`src/rtl/cpu_pkg.sv`:
```
// Shared SM83 core definitions: register encodings, pair encodings and CHNZ flag bit positions.
package cpu_pkg;

    typedef enum logic [2:0] {
        REG_B = 3'd0,
        REG_C = 3'd1,
        REG_D = 3'd2,
        REG_E = 3'd3,
        REG_H = 3'd4,
        REG_L = 3'd5,
        REG_F = 3'd6,
        REG_A = 3'd7
    } reg8_e;

    // RR_SP selects AF instead when the pair port's af qualifier is set
    typedef enum logic [1:0] {
        RR_BC = 2'd0,
        RR_DE = 2'd1,
        RR_HL = 2'd2,
        RR_SP = 2'd3
    } reg16_e;

    localparam int unsigned FLAG_C = 0;
    localparam int unsigned FLAG_H = 1;
    localparam int unsigned FLAG_N = 2;
    localparam int unsigned FLAG_Z = 3;

    // Byte slots backing a pair; pair 3 maps to A:F (only meaningful when AF is selected)
    function automatic logic [2:0] pair_hi(input logic [1:0] sel);
        return (sel == RR_SP) ? REG_A : {sel, 1'b0};
    endfunction

    function automatic logic [2:0] pair_lo(input logic [1:0] sel);
        return (sel == RR_SP) ? REG_F : {sel, 1'b1};
    endfunction

endpackage

```
`src/rtl/cpu_idu.sv`:
```
// 16-bit increment/decrement unit, modulo 2^16, no flags.
module cpu_idu (
    input  logic [15:0] value_i,
    input  logic        dec_i,
    output logic [15:0] result_o
);

    always_comb begin
        result_o = dec_i ? (value_i - 16'd1) : (value_i + 16'd1);
    end

endmodule

```
`src/rtl/cpu_regfile.sv`:
```
// SM83 architectural register file: 8-bit ALU ports, flag nibble, 16-bit pair port with IDU, and PC.
module cpu_regfile
    import cpu_pkg::*;
#(
    parameter logic [15:0] PC_RESET = 16'h0000,
    parameter logic [15:0] SP_RESET = 16'hFFFE
) (
    input  logic        clk,
    input  logic        reset_n,
    input  logic [2:0]  rd_a_sel,
    input  logic [2:0]  rd_b_sel,
    output logic [7:0]  rd_a,
    output logic [7:0]  rd_b,
    output logic [3:0]  flags,
    input  logic        wr_en,
    input  logic [2:0]  wr_sel,
    input  logic [7:0]  wr_data,
    input  logic        flag_wr_en,
    input  logic [3:0]  flag_in,
    input  logic [1:0]  rr_sel,
    input  logic        rr_af,
    output logic [15:0] rr_out,
    input  logic        rr_wr_en,
    input  logic [15:0] rr_wr_data,
    input  logic        idu_en,
    input  logic        idu_dec,
    output logic [15:0] pc,
    input  logic        pc_inc,
    input  logic        pc_wr_en,
    input  logic [15:0] pc_wr_data
);

    logic [7:0]  regs_q [8];
    logic [7:0]  regs_d [8];
    logic [15:0] sp_q, sp_d;
    logic [15:0] pc_q, pc_d;
    logic [15:0] idu_result;
    logic [15:0] pair_wdata;
    logic        pair_is_sp;
    logic        pair_wr;

    assign pair_is_sp = (rr_sel == RR_SP) && !rr_af;
    assign pair_wr    = rr_wr_en || idu_en;
    assign pair_wdata = rr_wr_en ? rr_wr_data : idu_result;

    assign rd_a   = regs_q[rd_a_sel];
    assign rd_b   = regs_q[rd_b_sel];
    assign flags  = regs_q[REG_F][7:4];
    assign rr_out = pair_is_sp ? sp_q : {regs_q[pair_hi(rr_sel)], regs_q[pair_lo(rr_sel)]};
    assign pc     = pc_q;

    cpu_idu u_idu (
        .value_i  (rr_out),
        .dec_i    (idu_dec),
        .result_o (idu_result)
    );

    // Writers applied lowest priority first so higher-priority strobes overwrite shared bytes
    always_comb begin
        regs_d = regs_q;
        sp_d   = sp_q;
        if (wr_en) begin
            regs_d[wr_sel] = wr_data;
        end
        if (flag_wr_en) begin
            regs_d[REG_F][7:4] = flag_in;
        end
        if (pair_wr) begin
            if (pair_is_sp) begin
                sp_d = pair_wdata;
            end else begin
                regs_d[pair_hi(rr_sel)] = pair_wdata[15:8];
                regs_d[pair_lo(rr_sel)] = pair_wdata[7:0];
            end
        end
        regs_d[REG_F][3:0] = '0;
    end

    always_comb begin
        pc_d = pc_q;
        if (pc_wr_en) begin
            pc_d = pc_wr_data;
        end else if (pc_inc) begin
            pc_d = pc_q + 16'd1;
        end
    end

    always_ff @(posedge clk or negedge reset_n) begin
        if (!reset_n) begin
            regs_q <= '{default: 8'h00};
            sp_q   <= SP_RESET;
            pc_q   <= PC_RESET;
        end else begin
            regs_q <= regs_d;
            sp_q   <= sp_d;
            pc_q   <= pc_d;
        end
    end

endmodule

```
`config.mk`:
```
export PLATFORM = ihp-sg13g2
export DESIGN_NAME = cpu_regfile
export DESIGN_NICKNAME = d
export VERILOG_FILES = /design/src/rtl/cpu_pkg.sv /design/src/rtl/cpu_idu.sv /design/src/rtl/cpu_regfile.sv
export SDC_FILE = /design/constraint.sdc
export NUM_CORES = 1
export LEC_CHECK = 0
export ABC_AREA = 1
export BUFFER_PORTS_ARGS = -buffer_cell sg13g2_buf_2
export CORE_UTILIZATION = 60
export CTS_CLUSTER_DIAMETER = 200
export DETAILED_ROUTE_END_ITERATION = 10
export PLACE_DENSITY = 0.85
export SLEW_MARGIN = 20
export SYNTH_ARGS = -nofsm -noshare
export SYNTH_HDL_FRONTEND = slang
export SYNTH_HIERARCHICAL = 1
export SYNTH_SLANG_ARGS = --single-unit
```
`constraint.sdc`:
```
create_clock -name clk -period 4.7 [get_ports clk]
set_input_delay 0.235 -clock clk [delete_from_list [all_inputs] [get_ports clk]]
set_output_delay 0.235 -clock clk [all_outputs]
set_load 0.01 [all_outputs]
```
==> out/results.ini, run 1 <==
[routing]
drc=0
via_count=7233
ant_nets=0
drt_iter0_markers=443
routed_wl_mm=29.83
drt-pass1-iter-count=6
viasPerCell=6.648
post_drt_wl_per_cell_um=27.42

[setup_path]
end_kind=register
worst-setup-path-type=in -> reg
cp_max_fo=8
start_kind=primary input
critical_path_required_ns=4.88
cp.arrival_ns=2.86

[power]
static-leakage-power_nw=410.4
ir_worst_vdd_v=0.003171
power_density_nw_per_um2=202.6

[placed_design]
portBuffers=116
gp_congestion=0.5530
dp_hpwl_mm=24.11
pre_cts_ws_ns=1.794

[clocking]
cts_repair_resize_count=0
insertion_delay_ns=0.30
cts_root_buf=buf_8
postCtsSetupRepairBufs=0
cts_buffers=17
h-tree-depth=4
clk_pin_slew_worst_paths_ns=0.03
holdBufCountCts=0
cts_buffer_depth=2
cts.sinks=92
tritoncts=done

[floorplan]
die_w_um=175.4
die_h_um=175.4
rows=36
initial_core_util_pct=62.03
ios=117
core_area_um2=19070
tap_cells=0
die_area_um2=30770

[hold_path]
worstHoldPathType=in -> reg

[synthesis]
yosysWarningCount=4
synth_nets=992
syn_area_um2=11830
synth_ff_type=dfrbpq_1
synth_area_per_cell_um2=12.76
ys_seq_elements=92
synthCells=927
synth_cell_type_count=23
synth-seq-area-share_pct=38.10

[cells_and_area]
antenna_cells=0
drive_gt1_share_pct=13.60
fin_nets=1151
final-seq-area_um2=4507
area.growth.synth_to_final_pct=16.49
nFillCells=946
multiInputGateArea_um2=6327

[outcome]
status=finished with violations
violations=max-fanout violations

[global_routing]
grt_usage_pct=12.93
grt_start_max_net_pins=17
overflow=0
first_global_vias=7103
grt_pass1_wl_mm=45.91
grt_antenna_before_repair=0

[sta]
drv_fanout=1
period_share_pct=57.07
rsz0062_at_grt=no
min_period_ns=2.682
slew_headroom_pct=82.11
finalMaxSlewViolations=0
max_freq_mhz=372.8
setup_viol_count_final=0
fin_setup_tns_ns=0
hold_violations=0
setup_ws_ns=2.018
finalClockSkew_ns=0.01086
tightestPinTransition_ns=0.4486

[run]
cap_violations=0

-- power breakdown --
group          total, mW  switching [mW]  internal [mW]
logic              0.656           0.410          0.246
registers           1.38          0.0959           1.28
clock network      0.758           0.246          0.512
-- critical path: stages --
cell	delay (ns)
buf_2	0.08
nand2_1	0.13
nor2_1	0.11
buf_1	0.20
buf_1	0.19
nand2b_1	0.09
nand4_1	0.11
xor2_1	0.21
nand2_1	0.11
nand2_2	0.05
nand3_1	0.09
nand2_2	0.06
nand3_1	0.10
nand2_2	0.06
nand3_1	0.11
nand2_2	0.06
nand3_1	0.09
nand2_2	0.06
nand3_1	0.09
nand2_2	0.06
nand3_1	0.09
nand3_1	0.06
nand2_1	0.06
mux2_1	0.19
a22oi_1	0.11
o21ai_1	0.06
-- cells in the mapped netlist (all sizes together) (9+ instances only) --
cell type,count,area (µm²)
nor3,15,157.9
xnor2,9,130.6
nor2,61,442.7
nand2b,21,190.5
xor2,27,391.9
mux2,13,235.9
inv,104,566.1
a22oi,86,933.0
nand2,158,1190
a21oi,81,734.8
nand3,82,743.9
buf,53,431.8
o21ai,112,1016
dfrbpq,92,4507
-- layer usage --
metal   vias up  track usage [%]  wire length, µm
Metal5        -                0               97
Metal4       14           0.2199             1849
Metal3      347            22.40            14520
Metal2     3309            29.85            13370
Metal1     3563                -                -
-- stage by stage --
step | util, % | std cells | instance area [µm²] | power [mW] | hold slack (ns)
floorplan | - | 927 | 11830 | 1.767 | 0.2793
global placement | 68.22 | 1067 | 13010 | 2.010 | 0.2925
detailed placement | 68.22 | 1067 | 13010 | 2.024 | 0.2959
CTS | 72.26 | 1088 | 13780 | 2.782 | 0.08471
global route | 72.26 | 1088 | 13780 | 2.905 | 0.09184
finish | 72.26 | 1088 | 13780 | 2.792 | 0.1096
-- worst paths after layout --
kind,start,endpoint,slack [ns],cells after the start
max in group asynchronous,reset_n,pc[4]$_DFFE_PN0P_,3.57,5
worst max register to register,flags[0]$_DFF_PN0_,regs_q[7]$_DFF_PN0_,2.21,22
min in group asynchronous,reset_n,sp_q[5]$_DFFE_PN1P_,0.15,1
worst max-delay path,rr_sel[0],regs_q[30]$_DFF_PN0_,2.02,26
worst min register to register,sp_q[3]$_DFFE_PN1P_,sp_q[3]$_DFFE_PN1P_,0.31,2
worst min-delay path,pc_wr_data[0],pc[0]$_DFFE_PN0P_,0.11,3
-- layout by cell type, fill, tap and decap left out, drive strengths merged --
cell type,netlist,routed
xor2,27,27
nor2,61,61
buf,53,210
nand4,5,5
a22oi,86,86
nand2,158,158
mux2,13,13
nand2b,21,21
nand3b,1,1
a21o,1,1
a221oi,4,4
nand3,82,82
a21oi,81,81
xnor2,9,9
dfrbpq,92,92
inv,104,108
nor3,15,15
nor2b,2,2
o21ai,112,112
-- cell families (layout without fill, tap and decap cells) --
family                 after synthesis  after routing  synth area share (%)
AND/OR/NAND/NOR                    345            345                 23.76
AO/OA/AOI/OAI                      284            284                 23.29
buffers and inverters              157            318                 8.437
flip-flops                          92             92                 38.10
XOR/XNOR                            36             36                 4.418
multiplexers                        13             13                 1.994
-- sequential cells by signal, indices dropped and copies added (netlist names) --
register and flops:
flags 4, pc 16, regs_q 56, sp_q 16
-- cell type report --
cell class | count | share of cell area (%)
multi-input cells | 678 | 45.91
inverters | 104 | 4.107
clock buffers | 17 | 5.437
repair buffers | 193 | 11.69
flip-flops and latches | 92 | 32.70
clock inverters | 4 | 0.1580
Power figures use the tool's default switching activity.
==> inputs of run 2 (changes only) <==
--- a/config.mk
+++ b/config.mk
@@ -7,10 +7,10 @@
 export LEC_CHECK = 0
 export ABC_AREA = 1
 export BUFFER_PORTS_ARGS = -buffer_cell sg13g2_buf_2
-export CORE_UTILIZATION = 60
+export CORE_UTILIZATION = 58
 export CTS_CLUSTER_DIAMETER = 200
 export DETAILED_ROUTE_END_ITERATION = 10
-export PLACE_DENSITY = 0.85
+export PLACE_DENSITY = 0.82
 export SLEW_MARGIN = 20
 export SYNTH_ARGS = -nofsm -noshare
 export SYNTH_HDL_FRONTEND = slang
==> constraint.sdc (replaced) <==
create_clock -name clk -period 2.5 [get_ports clk]
set_input_delay 0.125 -clock clk [delete_from_list [all_inputs] [get_ports clk]]
set_output_delay 0.125 -clock clk [all_outputs]
set_load 0.01 [all_outputs]
==> run 2 against run 1 <==
- the flow still finishes with violations (max-fanout violations)
- flip-flop and latch count unchanged
- clock power up 87%
- register-to-register slack worse by 2.0 ns
- total power up 89%
- largest power group unchanged
==> out/results.ini, run 2 (synthesized netlist as in run 1, its figures left out) <==
[sta]
max_freq_mhz=427.9
drv_fanout=1  ; unchanged
period_share_pct=93.48
rsz0062_at_grt=no  ; unchanged
hold_violations=0  ; unchanged
setup_viol_count_final=0  ; unchanged
slew_headroom_pct=83.16  ; was 82.11%
tightestPinTransition_ns=0.4223  ; was 0.4486 ns
finalClockSkew_ns=0.006627  ; was 0.01086 ns
finalMaxSlewViolations=0  ; unchanged
fin_hold_ws_ns=0.02793  ; was 0.1096 ns
min_period_ns=2.337
setup_ws_ns=0.1630  ; was 2.018 ns
fin_setup_tns_ns=0  ; unchanged

[power]
power_mw=5.267  ; was 2.792 mW
combPwrFrac_pct=23.9  ; was 23.5%
static-leakage-power_nw=453.0  ; was 410.4 nW
power_density_nw_per_um2=377.0  ; was 202.6 nW/µm²
p_clk_share_pct=26.9  ; was 27.2%
p_sw_mw=1.414  ; was 752.1 µW
sw_frac_of_total_pct=26.86  ; was 26.93%
seqPwrFrac_pct=49.2  ; was 49.4%
ir_worst_vdd_v=0.03791  ; was 0.003171 V
internal_power_mw=3.852  ; was 2.040 mW

[placed_design]
placedCellCount=1084  ; was 1067
gp_congestion=0.5190  ; was 0.5530
portBuffers=116  ; unchanged
dp_hpwl_mm=24.50  ; was 24.11 mm
pre_cts_ws_ns=0.03874  ; was 1.794 ns
post_dp_cell_area_um2=13140  ; was 13010 µm²

[clocking]
cts_buffers=17  ; unchanged
cts_root_buf=buf_8  ; unchanged
insertion_delay_ns=0.29  ; was 0.30 ns
h-tree-depth=4  ; unchanged
tritoncts=done  ; unchanged
clk_pin_slew_worst_paths_ns=0.03  ; about the same
cts.sinks=92  ; unchanged
cts_buffer_depth=2  ; unchanged

[floorplan]
rows=37  ; was 36
initial_core_util_pct=59.34  ; was 62.03%
die_area_um2=31620  ; was 30770 µm²
tap_cells=0  ; unchanged
die_h_um=177.8  ; was 175.4 µm
core_area_um2=19940  ; was 19070 µm²
ios=117  ; unchanged
die_w_um=177.8  ; was 175.4 µm

[cells_and_area]
nFillCells=1021  ; was 946
layout_common_cells=nand2_1 (146), buf_2 (121), o21ai_1 (112)  ; was nand2_1 (146), buf_2 (116), o21ai_1 (112)
antenna_cells=0  ; unchanged
multiInputGateArea_um2=6327  ; unchanged
final-seq-area_um2=4507  ; unchanged
final_common_cell=nand2_1  ; unchanged
fin_nets=1172  ; was 1151
fin_area_um2=13970  ; was 13780 µm²
largest_register=regs_q  ; unchanged
final_cells=1109  ; was 1088
area.growth.synth_to_final_pct=18.07  ; was 16.49%
largest_register_ffs=56  ; unchanged
drive_gt1_share_pct=13.89  ; was 13.60%
final_core_util_pct=70.06  ; was 72.26%

[outcome]
status=finished with violations  ; unchanged
violations=max-fanout violations  ; unchanged

[routing]
dr_wl_metal3_mm=14.85  ; was 14.52 mm
wl_metal2_mm=13.50  ; was 13.37 mm
via_count=7287  ; was 7233
metal4_length_mm=1.970  ; was 1.849 mm
drt_iter0_markers=573  ; was 443
routed_wl_mm=30.42  ; was 29.83 mm
drc=0  ; unchanged
viasPerCell=6.571  ; was 6.648
drt-pass1-iter-count=5  ; was 6
ant_nets=0  ; unchanged
post_drt_wl_per_cell_um=27.43  ; was 27.42 µm

[hold_path]
worstHoldPathType=in -> reg  ; unchanged

[setup_path]
end_kind=register  ; unchanged
rr_startpoint=flags[0]$_DFF_PN0_  ; unchanged
worst-r2r-cell-count=22  ; unchanged
cp_max_fo=6  ; was 8
reg2reg_slack_ns=0.19  ; was 2.21 ns
start_kind=primary input  ; unchanged
cp.arrival_ns=2.48  ; was 2.86 ns
worst-setup-path-type=in -> reg  ; unchanged
critical_path_required_ns=2.65  ; was 4.88 ns
crit_end=regs_q[7]$_DFF_PN0_  ; was regs_q[30]$_DFF_PN0_
startpoint=rr_sel[0]  ; unchanged
r2r_end=regs_q[7]$_DFF_PN0_  ; unchanged

[global_routing]
grt_antenna_before_repair=0  ; unchanged
grt_pass1_wl_mm=46.72  ; was 45.91 mm
overflow=0  ; unchanged
grt_usage_pct=12.89  ; was 12.93%
grt_start_max_net_pins=17  ; unchanged
first_global_vias=7070  ; was 7103

[run]
cap_violations=0  ; unchanged

-- run 2: timing repair --
item | in CTS | in global routing
hold buffers | 2 | 0
setup endpoints to repair | 0 | 9
hold endpoints to repair | 2 | 0
resized for setup | 0 | 1
setup buffers | 0 | 2
-- run 2: per-layer routing --
layer,vias up,global-route usage [%],share of wire [%]
Metal2,3300,29.91,44
Metal1,3600,-,-
Metal5,-,0,0.35
Metal3,370,22.31,49
Metal4,17,0.01428,6.5
-- run 2: area by class of cell --
cell class                 instances  share of cell area (%)
multi-input combinational        678                   45.29
sequential                        92                   32.26
timing repair buffer             214                   12.87
clock buffer                      17                   5.364
inverter                         104                   4.052
clock inverter                     4                  0.1559
-- run 2: how the worst min path moves through the flow --
stage,to,slack (ns),cells past startpoint,startpoint
CTS,pc[0]$_DFFE_PN0P_,0.01,3,pc_inc
finish,pc[0]$_DFFE_PN0P_,0.03,3,pc_inc
global placement,sp_q[3]$_DFFE_PN1P_,0.29,2,sp_q[3]$_DFFE_PN1P_
floorplan,flags[0]$_DFF_PN0_,0.22,0,reset_n
detailed placement,sp_q[3]$_DFFE_PN1P_,0.30,2,sp_q[3]$_DFFE_PN1P_
global route,pc[0]$_DFFE_PN0P_,0.02,3,pc_inc
-- run 2: worst max-delay path, stage by stage --
cell and delay (ns):
buf_2 0.08, nand2_1 0.06, buf_1 0.14, inv_1 0.17
a221oi_1 0.21, o21ai_1 0.11, o21ai_1 0.09, xor2_1 0.19
nand3_1 0.12, nand2_1 0.07, nand3_1 0.07, nand2_1 0.07
nand3_1 0.09, nand2_2 0.06, nand2_2 0.05, nand2_2 0.04
nand3_1 0.07, nand2_1 0.07, nand3_1 0.10, nand2_1 0.05
nand2_1 0.05, nand2_1 0.04, mux2_1 0.19, a21oi_1 0.11
o21ai_1 0.05
-- run 2: power by group through the flow --
stage	Sequential (mW)	Clock (mW)	Combinational, mW
global route	2.62	1.48	1.39
CTS	2.59	1.42	1.24
floorplan	2.53	0	0.790
detailed placement	2.60	0	1.22
global placement	2.60	0	1.20
finish	2.59	1.42	1.26
==> inputs of run 3 (changes only) <==
--- a/config.mk
+++ b/config.mk
@@ -7,10 +7,10 @@
 export LEC_CHECK = 0
 export ABC_AREA = 1
 export BUFFER_PORTS_ARGS = -buffer_cell sg13g2_buf_2
-export CORE_UTILIZATION = 58
+export CORE_UTILIZATION = 60
 export CTS_CLUSTER_DIAMETER = 200
 export DETAILED_ROUTE_END_ITERATION = 10
-export PLACE_DENSITY = 0.82
+export PLACE_DENSITY = 0.85
 export SLEW_MARGIN = 20
 export SYNTH_ARGS = -nofsm -noshare
 export SYNTH_HDL_FRONTEND = slang
==> constraint.sdc (replaced) <==
create_clock -name clk -period 2.7 [get_ports clk]
set_input_delay 0.135 -clock clk [delete_from_list [all_inputs] [get_ports clk]]
set_output_delay 0.135 -clock clk [all_outputs]
set_load 0.01 [all_outputs]
==> run 3 against run 2 <==
- the flow still finishes with violations (max-fanout violations)
- global-route usage is 0.31 points higher
- register-to-register slack better by 0.07 ns
- sequential power is 7% lower
- cell count is 0.63% lower
- combinational power is 9% lower
- sequential share of layout area is 0.20 points higher
- clock power is 8% lower
- routed wire length is 0.29% higher
- first-iteration DRC count stayed put
- flip-flop and latch count stayed put
- clock skew is 0.0022 ns lower
- critical path type is now reg -> reg
- critical endpoint is now regs_q[30]$_DFF_PN0_
- largest power group unchanged
==> out/results.ini, run 3 (synthesized netlist as in run 1, its figures left out) <==
[setup_path]
reg2reg_slack_ns=0.26  ; was 0.19 ns
startpoint=regs_q[17]$_DFF_PN0_  ; was rr_sel[0]
cp_slowest_stage_delay_ns=0.29  ; was 0.21 ns
r2r_end=regs_q[30]$_DFF_PN0_  ; was regs_q[7]$_DFF_PN0_
worst-setup-path-type=reg -> reg  ; was in -> reg
start_kind=register  ; was primary input
critical_path_required_ns=2.86  ; was 2.65 ns
worst-r2r-cell-count=22  ; unchanged
end_kind=register  ; unchanged
crit_end=regs_q[30]$_DFF_PN0_  ; was regs_q[7]$_DFF_PN0_
crit_chain=nand2_1 -> nand4_1 -> xor2_1 -> nand2_1 -> nand2_2 -> nand3_1 -> nand2_2 -> nand3_1 -> nand2_2 -> nand3_1 -> nand2_2 -> nand3_1 -> nand2_2 -> nand3_1 -> nand2_2 -> nand3_1 -> nand2_1 -> nand2_1 -> nand2_1 -> mux2_1 -> a22oi_1 -> o21ai_1
cp_max_fo=5  ; was 6
rr_startpoint=regs_q[17]$_DFF_PN0_  ; was flags[0]$_DFF_PN0_
cpMaxStageDelayCell=nand4_1  ; was a221oi_1
cp.arrival_ns=2.60  ; was 2.48 ns

[global_routing]
grt_usage_pct=13.19  ; was 12.89%
grt_antenna_before_repair=0  ; unchanged
grt_start_max_net_pins=17  ; unchanged
overflow=0  ; unchanged
first_global_vias=7025  ; was 7070
grt_pass1_wl_mm=46.84  ; was 46.72 mm

[sta]
period_share_pct=90.33
min_period_ns=2.439
hold_violations=0  ; unchanged
tightestPinTransition_ns=0.4708  ; was 0.4223 ns
rsz0062_at_grt=no  ; unchanged
finalClockSkew_ns=0.004411  ; was 0.006627 ns
setup_viol_count_final=0  ; unchanged
drv_fanout=1  ; unchanged
finalMaxSlewViolations=0  ; unchanged
fin_setup_tns_ns=0  ; unchanged
slew_headroom_pct=81.22  ; was 83.16%
max_freq_mhz=410.0

[clocking]
insertion_delay_ns=0.29  ; about the same
postCtsSetupRepairBufs=0  ; unchanged
h-tree-depth=4  ; unchanged
cts_buffer_depth=2  ; unchanged
tritoncts=done  ; unchanged
cts_buffers=17  ; unchanged
cts_root_buf=buf_8  ; unchanged
clk_pin_slew_worst_paths_ns=0.03  ; about the same
holdBufCountCts=0  ; was 2
cts_repair_resize_count=0  ; unchanged
cts.sinks=92  ; unchanged

[cells_and_area]
fin_nets=1165  ; was 1172
final_cells=1102  ; was 1109
fin_area_um2=13880  ; was 13970 µm²
largest_register=regs_q  ; unchanged
area.growth.synth_to_final_pct=17.34  ; was 18.07%
final_common_cell=nand2_1  ; unchanged
layout_common_cells=nand2_1 (146), buf_2 (116), o21ai_1 (112)  ; was nand2_1 (146), buf_2 (121), o21ai_1 (112)
largest_register_ffs=56  ; unchanged
antenna_cells=0  ; unchanged
drive_gt1_share_pct=13.43  ; was 13.89%

[power]
p_clk_share_pct=26.8  ; was 26.9%
power_mw=4.854  ; was 5.267 mW
static-leakage-power_nw=401.6  ; was 453.0 nW
ir_worst_vdd_v=0.01231  ; was 0.03791 V
power_density_nw_per_um2=349.6  ; was 377.0 nW/µm²
p_sw_mw=1.299  ; was 1.414 mW
internal_power_mw=3.555  ; was 3.852 mW
sw_frac_of_total_pct=26.76  ; was 26.86%
seqPwrFrac_pct=49.5  ; was 49.2%
combPwrFrac_pct=23.7  ; was 23.9%

[floorplan]
die_h_um=175.4  ; was 177.8 µm
initial_core_util_pct=62.03  ; was 59.34%
tap_cells=0  ; unchanged
die_area_um2=30770  ; was 31620 µm²
die_w_um=175.4  ; was 177.8 µm
rows=36  ; was 37
ios=117  ; unchanged
core_area_um2=19070  ; was 19940 µm²

[routing]
viasPerCell=6.587  ; was 6.571
drt-pass1-iter-count=5  ; unchanged
drc=0  ; unchanged
post_drt_wl_per_cell_um=27.69  ; was 27.43 µm
drt_iter0_markers=573  ; unchanged
via_count=7259  ; was 7287
ant_nets=0  ; unchanged
routed_wl_mm=30.51  ; was 30.42 mm

[outcome]
violations=max-fanout violations  ; unchanged
status=finished with violations  ; unchanged

[placed_design]
placedCellCount=1081  ; was 1084
dp_hpwl_mm=24.55  ; was 24.50 mm
portBuffers=116  ; unchanged
gp_congestion=0.5716  ; was 0.5190
post_dp_cell_area_um2=13110  ; was 13140 µm²

[run]
cap_violations=0  ; unchanged

[hold_path]
worstHoldPathType=in -> reg  ; unchanged

[run 3: cell count changes in the layout (fill, tap and decap cells not counted), sizes merged]
cell         delta
dlygate4sd3     -2
buf             -5
[run 3: area by class of cell]
cell class	count	area [µm²]
clock inverter	4	21.77
clock buffer	17	749.3
multi-input combinational	678	6327
inverter	104	566.1
fill	964	5189
sequential	92	4507
timing repair buffer	207	1713
[run 3: critical path, delay by kind of cell, from the launching register on]
family          cells  cell delay [ns]
simple gates       18             1.54
xor+xnor            1             0.22
mux                 1             0.18
flops               1             0.22
compound gates      2             0.16
[run 3: power groups by stage]
stage                     Clock, mW  Combinational [mW]  Sequential (mW)
final                          1.30                1.15             2.40
after floorplan                   0               0.731             2.34
after detailed placement          0                1.12             2.41
after CTS                      1.30                1.14             2.40
after global placement            0                1.10             2.41
after global routing           1.36                1.26             2.43
[run 3: stage by stage]
| step | util, % | setup WS, ns | hold WS [ns] |
|---|---|---|---|
| floorplan | - | 0.4222 | 0.2320 |
| global placement | 68.75 | 0.2383 | 0.2937 |
| detailed placement | 68.75 | 0.08806 | 0.2967 |
| CTS | 72.79 | 0.3067 | 0.0006788 |
| global route | 72.79 | 0.03849 | 0.008491 |
| finish | 72.79 | 0.2610 | 0.01939 |
[run 3: worst min path at each step]
stage                                    start              endpoint  depth (start not counted)
after floorplan                        reset_n    flags[0]$_DFF_PN0_                          0
after global placement     sp_q[7]$_DFFE_PN1P_   sp_q[7]$_DFFE_PN1P_                          2
after detailed placement  sp_q[15]$_DFFE_PN1P_  sp_q[15]$_DFFE_PN1P_                          2
after CTS                        pc_wr_data[0]     pc[0]$_DFFE_PN0P_                          3
after global routing             pc_wr_data[0]     pc[0]$_DFFE_PN0P_                          3
final                            pc_wr_data[0]     pc[0]$_DFFE_PN0P_                          3
[run 3: metal layers]
layer | track usage [%] | share of wire (%) | vias to the layer above | routed length [µm]
Metal4 | 0.2786 | 6.9 | 12 | 2104
Metal3 | 21.90 | 47 | 386 | 14340
Metal2 | 31.43 | 46 | 3274 | 13940
Metal5 | 0.1606 | 0.41 | - | 125
Metal1 | - | - | 3587 | -
